## src/rtl/matrix_vector_loader.sv

```systemverilog
// Sequences a serial N x N matrix (row-major) plus an N-element vector into per-processor row FIFOs and the vector FIFO.
// Write strobes are combinational on accept (zero latency); the selected FIFO's full flag drops rx_ready and freezes all counters.
module matrix_vector_loader #(
    parameter int P     = 4,
    parameter int DW    = 8,
    parameter int NW    = 4,
    parameter int MAX_N = 8
) (
    input  logic          clk,
    input  logic          rst,
    input  logic          cfg_valid,
    input  logic [NW-1:0] cfg_n,
    input  logic          rx_valid,
    input  logic [DW-1:0] rx_data,
    output logic          rx_ready,
    input  logic [P-1:0]  row_full,
    input  logic          vec_full,
    output logic [P-1:0]  push_row,
    output logic          push_vec,
    output logic [DW-1:0] wr_data,
    output logic          start,
    output logic          busy,
    output logic          err_cfg
);

    localparam int TW = (P > 1) ? $clog2(P) : 1;

    typedef enum logic [1:0] {
        S_IDLE   = 2'd0,
        S_MATRIX = 2'd1,
        S_VECTOR = 2'd2,
        S_START  = 2'd3
    } state_t;

    state_t        state_q, state_d;
    logic [NW-1:0] n_q, n_d;
    logic [NW-1:0] col_q, col_d;
    logic [NW-1:0] row_q, row_d;
    logic [NW-1:0] vcnt_q, vcnt_d;
    logic [TW-1:0] tgt_q, tgt_d;
    logic          err_cfg_q, err_cfg_d;
    logic          acc;
    logic          cfg_ok;
    logic          last_col;

    assign cfg_ok   = (cfg_n != '0) && (cfg_n <= NW'(MAX_N));
    assign last_col = (col_q == n_q - 1'b1);

    always_comb begin
        rx_ready = 1'b0;
        case (state_q)
            S_MATRIX: rx_ready = ~row_full[tgt_q];
            S_VECTOR: rx_ready = ~vec_full;
            default:  rx_ready = 1'b0;
        endcase
    end

    assign acc      = rx_valid & rx_ready;
    assign wr_data  = rx_data;
    assign push_row = (acc && state_q == S_MATRIX) ? (P'(1) << tgt_q) : '0;
    assign push_vec = acc && (state_q == S_VECTOR);
    assign start    = (state_q == S_START);
    assign busy     = (state_q != S_IDLE);
    assign err_cfg  = err_cfg_q;

    always_comb begin
        state_d   = state_q;
        n_d       = n_q;
        col_d     = col_q;
        row_d     = row_q;
        vcnt_d    = vcnt_q;
        tgt_d     = tgt_q;
        err_cfg_d = 1'b0;
        case (state_q)
            S_IDLE: begin
                if (cfg_valid) begin
                    if (cfg_ok) begin
                        n_d     = cfg_n;
                        col_d   = '0;
                        row_d   = '0;
                        vcnt_d  = '0;
                        tgt_d   = '0;
                        state_d = S_MATRIX;
                    end else begin
                        err_cfg_d = 1'b1;
                    end
                end
            end
            S_MATRIX: begin
                if (acc) begin
                    if (last_col) begin
                        col_d = '0;
                        row_d = row_q + 1'b1;
                        tgt_d = (tgt_q == TW'(P - 1)) ? '0 : tgt_q + 1'b1;
                        if (row_q == n_q - 1'b1) begin
                            // Last matrix element: the vector phase starts from a clean target.
                            row_d   = '0;
                            tgt_d   = '0;
                            state_d = S_VECTOR;
                        end
                    end else begin
                        col_d = col_q + 1'b1;
                    end
                end
            end
            S_VECTOR: begin
                if (acc) begin
                    if (vcnt_q == n_q - 1'b1) begin
                        vcnt_d  = '0;
                        state_d = S_START;
                    end else begin
                        vcnt_d = vcnt_q + 1'b1;
                    end
                end
            end
            S_START: state_d = S_IDLE;
            default: state_d = S_IDLE;
        endcase
    end

    always_ff @(posedge clk or negedge rst) begin
        if (!rst) begin
            state_q   <= S_IDLE;
            n_q       <= '0;
            col_q     <= '0;
            row_q     <= '0;
            vcnt_q    <= '0;
            tgt_q     <= '0;
            err_cfg_q <= 1'b0;
        end else begin
            state_q   <= state_d;
            n_q       <= n_d;
            col_q     <= col_d;
            row_q     <= row_d;
            vcnt_q    <= vcnt_d;
            tgt_q     <= tgt_d;
            err_cfg_q <= err_cfg_d;
        end
    end

endmodule

```

## config.mk

```make
export PLATFORM = asap7
export DESIGN_NAME = matrix_vector_loader
export DESIGN_NICKNAME = d
export VERILOG_FILES = /design/src/rtl/matrix_vector_loader.sv
export SDC_FILE = /design/constraint.sdc
export NUM_CORES = 1
export LEC_CHECK = 0
export BUFFER_PORTS_ARGS = -buffer_cell BUFx4_ASAP7_75t_R
export CORE_UTILIZATION = 35
export CORNER = WC
export DETAILED_ROUTE_END_ITERATION = 10
export SLEW_MARGIN = 0
export SYNTH_ARGS = -nofsm -noshare
export SYNTH_HDL_FRONTEND = slang
export SYNTH_SLANG_ARGS = --single-unit
export TNS_END_PERCENT = 20
```

## constraint.sdc

```tcl
# times in ps, capacitances in fF
create_clock -name clk -period 390 [get_ports clk]
set_input_delay 39 -clock clk [delete_from_list [all_inputs] [get_ports clk]]
set_output_delay 39 -clock clk [all_outputs]
set_load 1 [all_outputs]
```

# Word-level counts from Yosys, hierarchy flattened
# Cells that the tools add are included.
# Widths: inputs -> output; s select.
op_classes:
  reduce_logical: 13
  n_eq_ne: 14
  magnitude_cmp: 2
  shift: 1
  add_sub_neg: 5
  muxes: 34
  bitwise: 3
ops:
  columns: ["cell", "n"]
  rows:
  - ["$mux 4", 10]
  - ["$mux 2", 13]
  - ["$pmux 4 s2", 3]
  - ["$add 4x1->4 const B", 3]
  - ["$eq 4x4->1", 3]
  - ["$ne 2x2->1 const B", 5]
  - ["$pmux 2 s4", 1]
  - ["$reduce_and 4->1", 2]
  - ["$reduce_and 7->1", 1]
  - ["$eq 2x2->1 const B", 3]
  - ["$reduce_bool 2->1", 3]
  - ["$reduce_and 5->1", 1]
  - ["$le 4x4->1 const B", 1]
  - ["$mux 1", 4]
  - ["$ne 2x1->1 const B", 2]
  - ["$pmux 2 s2", 1]
  - ["$reduce_bool 4->1", 1]
  - ["$shl 1x2->4 const A", 1]
  - ["$sub 4x1->4 const B", 1]
  - ["$logic_and 1x1->1", 3]
  - ["$lt 2x3->1 const B", 1]
  - ["$reduce_and 3->1", 1]
  - ["$add 2x1->2 const B", 1]
  - ["$bmux 1 s2", 1]
  - ["other kinds (5)", 6]
word_totals:
  out_inout_bits: 17
  reg_bits: 21
  word_cells: 79
  input_bits: 21

# Depth between registers and ports, before layout
depth:
  word_depth: 7
  depth_mapped: 9
  mapped_depth_nobuf: 6

# Least setup slack after synthesis
# No wires, ideal clock.
synth_timing:
  kind: "reg2reg"
  from: "register tgt_q[0]"
  to: "register row_q[3]"
  setup_slack_ps: -55.0
  path_buffers: 1
  synth_period_minus_slack_ps: 445.0
  arrival_time_ps: 410.6
  setup_time_ps: 34.4
  path_stages_with_launch: 8
  t_required_ps: 355.6
  path_cell_list: "DFFASRHQNx1 INVx1 OA211x2 OA21x2 OA21x2 BUFx3 NAND2x1 OA21x2"
synth_via:
  elab_chain_len: 7
synth_lines:
  columns: ["element", "line_no", "source"]
  rows:
  - ["from (decl)", "40", "logic [TW-1:0] tgt_q, tgt_d;"]
  - ["from (signal assigned)", "136", "tgt_q <= tgt_d;"]
  - ["$bmux 1 s2", "52", "S_MATRIX: rx_ready = ~row_full[tgt_q];"]
  - ["$mux 1 (not written as such)", "52", null]
  - ["$not 1->1", "52", null]
  - ["$pmux 1 s2", "51", "case (state_q)"]
  - ["$and 1x1->1", "58", "assign acc = rx_valid & rx_ready;"]
  - ["$ne 2x2->1 (no line)", null, null]
  - ["$reduce_and 5->1 (no line)", null, null]
  - ["to (signal assigned)", "134", "row_q <= row_d;"]
  - ["to (decl)", "38", "logic [NW-1:0] row_q, row_d;"]
# No other way between the ends. The select of a mux whose other input is x is not followed.
# A chain may end at the register's enable or synchronous reset.

# Worst setup path in the final report
layout_timing:
  from: "register tgt_q[1]"
  to: "output push_row[0]"
layout_via:
  elab_chain_len: 7
  word_cells_on_any_way: 8
  cone_classes: "1 x shift; 4 x mux; 2 x bitwise; 1 x reduce/logical"
layout_lines:
  columns: ["element", "line_no", "source"]
  rows:
  - ["$bmux 1 s2", "52", null]
  - ["$mux 1 (not written as such)", "52", null]
  - ["$not 1->1", "52", null]
  - ["$pmux 1 s2", "51", null]
  - ["$and 1x1->1", "58", null]
  - ["$logic_and 1x1->1", "60", "assign push_row = (acc && state_q == S_MATRIX) ? (P'(1) << tgt_q) : '0;"]
  - ["$mux 4 *", "60", null]
  - ["to (decl)", "18", "output logic [P-1:0] push_row,"]
# Mark *: on every way between the ends. The rest lies on a longest branch, timed or not. The select of a mux whose other input is x is not followed.

==> impl_metrics.json <==
{
  "status": "finished, violations left",
  "failed_checks": "negative setup slack",
  "numCtsBuffers": 3,
  "grt_max_degree": 22,
  "wl_per_cell_um": 1.40,
  "antenna-diode-count": 0,
  "synthArstFlopShare_pct": 100,
  "dp_slack_ps": -45.2,
  "worstPathArrival_ps": 421,
  "clock_path_buffers": 2,
  "die_area_sq_um": 107,
  "area_growth_pct": 32.9,
  "hold_viol": 0,
  "critical_path_class": "flip-flop to primary output",
  "relSlewSlack_pct": 56.5,
  "setup_slack_ps": -69.7,
  "slew_violations": 0,
  "grtUsageTotal_pct": 5.49,
  "final_common_cell": "BUFx2",
  "worst_slew_pin_slew_ps": 139,
  "drive_gt1_share_pct": 46.3,
  "globalplace.congestion": 0.548,
  "overflow": 0,
  "ff2ff_path_depth": 7,
  "yosys.area_share.simple_pct": 24.2,
  "die_h_um": 10.3,
  "drt_iter0_drc": 22,
  "fin_crit_ps": 460,
  "yosys_warnings": 1,
  "synth_xor_area_share_pct": 10.0,
  "synth_cells": 191,
  "synth_compound_area_share_pct": 23.7,
  "final_cell_mix": "BUFx2, INVx1, DFFASRHQNx1, TIEHIx1, BUFx4",
  "grt_pass1_wl_um": 787,
  "synth_comb_area_leader": "simple AND/OR/NAND/NOR gates",
  "dpl.hpwl_um": 375,
  "power.leakage_nw": 417,
  "worstPathRequired_ps": 351,
  "min_path_cells": 3,
  "synthFlopType": "DFFASRHQNx1",
  "setup_violations": 21,
  "fin_nets": 292,
  "drc": 0,
  "cp_max_fo": 5,
  "syn_area_per_cell_sq_um": 0.127,
  "synthAdderAreaFrac_pct": 0,
  "fin_crit_sh_pct": 118,
  "power.density_nw_per_um2": 6650,
  "clock-root-buffer": "BUFx2",
  "synth_area_sq_um": 24.3,
  "rows": 30,
  "wl_m2_um": 197,
  "ys_types": 34,
  "start_util_pct": 36.4,
  "cts_tree": "built",
  "yosysSeqAreaShare_pct": 32.7,
  "fin_skew_ps": 6.16,
  "cp-end-kind": "primary output",
  "clock-sinks": 21,
  "irDropWorstVdd_mv": 1.69,
  "ys_ff_latch": 21,
  "coreArea_sq_um": 66.9,
  "start_kind": "flip-flop",
  "io_pins": 38,
  "io_buffer_count": 21,
  "clkTransAtPathRegs_ps": 56,
  "worst_skew_pair.late_latency_ps": 70,
  "setup_tns_ps": -971,
  "routed_wl_um": 461,
  "first_pass_iters": 2,
  "via_per_inst": 5.83,
  "maxCapViolCount": 0,
  "first_global_vias": 1814,
  "rsz0062_at_grt": "yes",
  "top_layer_used": "M5",
  "dr_wl_m4_um": 30,
  "min_path_type": "input pin to flip-flop",
  "vias": 1924,
  "antenna_left": 0,
  "cts_max_level": 1,
  "die_w_um": 10.3,
  "max_freq_mhz": 2180,
  "route.m3.wl_um": 223
}
[worst paths after layout]
path,slack (ps),endpoint,from
max,-70,push_row[0],tgt_q[1]
min,8,n_q[3],cfg_n[3]
max reg2reg,-61,row_q[2],n_q[1]
min reg2reg,121,col_q[1],col_q[1]
max in group asynchronous,319,row_q[0],rst
min in group asynchronous,33,n_q[3],rst
[what timing repair did]
action                                  4_1_cts  5_1_grt
endpoints found under the hold margin        22        2
endpoints found under the setup margin       21       21
gates resized for setup                      10        5
hold buffers                                  3        2
setup buffers                                 1        1
pin swaps                                    18        7
[cells by family after synthesis]
kind of cell | count (synthesis)
and+or+nand+nor | 63
buffers and inverters | 38
xor gates and xnor gates | 15
AOI/OAI and AO/OA | 53
DFF | 21
other | 1
[per-layer routing]
metal | vias to the layer above | global-route usage, %
M6 | 0 | 0
M7 | - | 0
M1 | 786 | -
M3 | 78 | 11.0
M4 | 24 | 1.38
M5 | 0 | 1.13
M2 | 1036 | 13.1
[synth_stat cells, drive strengths merged (2+ instances only)]
library cell  count  area [sq um]
NAND3             2         0.321
OR4               3         0.306
AO21             20          1.81
OR3               7         0.612
AOI21             2         0.233
AND5              4         0.467
OAI21             4         0.467
XNOR2             7          1.15
BUF              16          1.30
XOR2              8          1.28
AND4              2         0.204
OA211             3         0.350
AO32              4         0.467
OA21             14          1.43
AND3             13          1.15
AND2             12          1.05
DFFASRHQN        21          7.96
NAND2            11         0.962
NOR2              7         0.612
INV              22         0.962
[flip-flops by register name, summed over array words and instances (netlist names)]
register and flops:
err_cfg 1, vcnt_q 4, row_q 4, tgt_q 2
state_q 2, col_q 4, n_q 4
[per-stage QoR]
step	hold slack (ps)	instance area, sq um	power (mW)	instances	utilization [%]
floorplan	10.8	25.2	0.157	211	-
global placement	59.6	31.2	0.186	319	46.6
detailed placement	60.0	31.2	0.186	319	46.6
CTS	2.69	32.0	0.214	327	47.8
global route	3.40	32.4	0.225	330	48.4
finish	7.86	32.4	0.215	330	48.4
[critical path: stages, from the launching register on]
cell and delay (ps):
DFFASRHQNx1 119, NAND2x1 19, OA211x2 60, OA21x2 42, BUFx6f 27, AND2x4 28, AND3x1 27, BUFx4f 27
[power by group]
group | internal, mW | total [mW] | switching [mW] | leakage, nW
registers | 0.0543 | 0.0652 | 0.0109 | 47.2
logic | 0.0747 | 0.127 | 0.0516 | 367
clock network | 0.00815 | 0.0233 | 0.0151 | 3.77
total | 0.137 | 0.215 | 0.0776 | 417
[cell type report]
cell class | instances | area (sq um)
Fill cell | 387 | 34.6
Multi-Input combinational cell | 131 | 14.2
Sequential cell | 21 | 7.96
Timing Repair Buffer | 71 | 6.28
Tap cell | 60 | 1.75
Inverter | 22 | 0.962
Tie cell | 21 | 0.919
Clock buffer | 4 | 0.292
(Power assumes the default switching activity.)
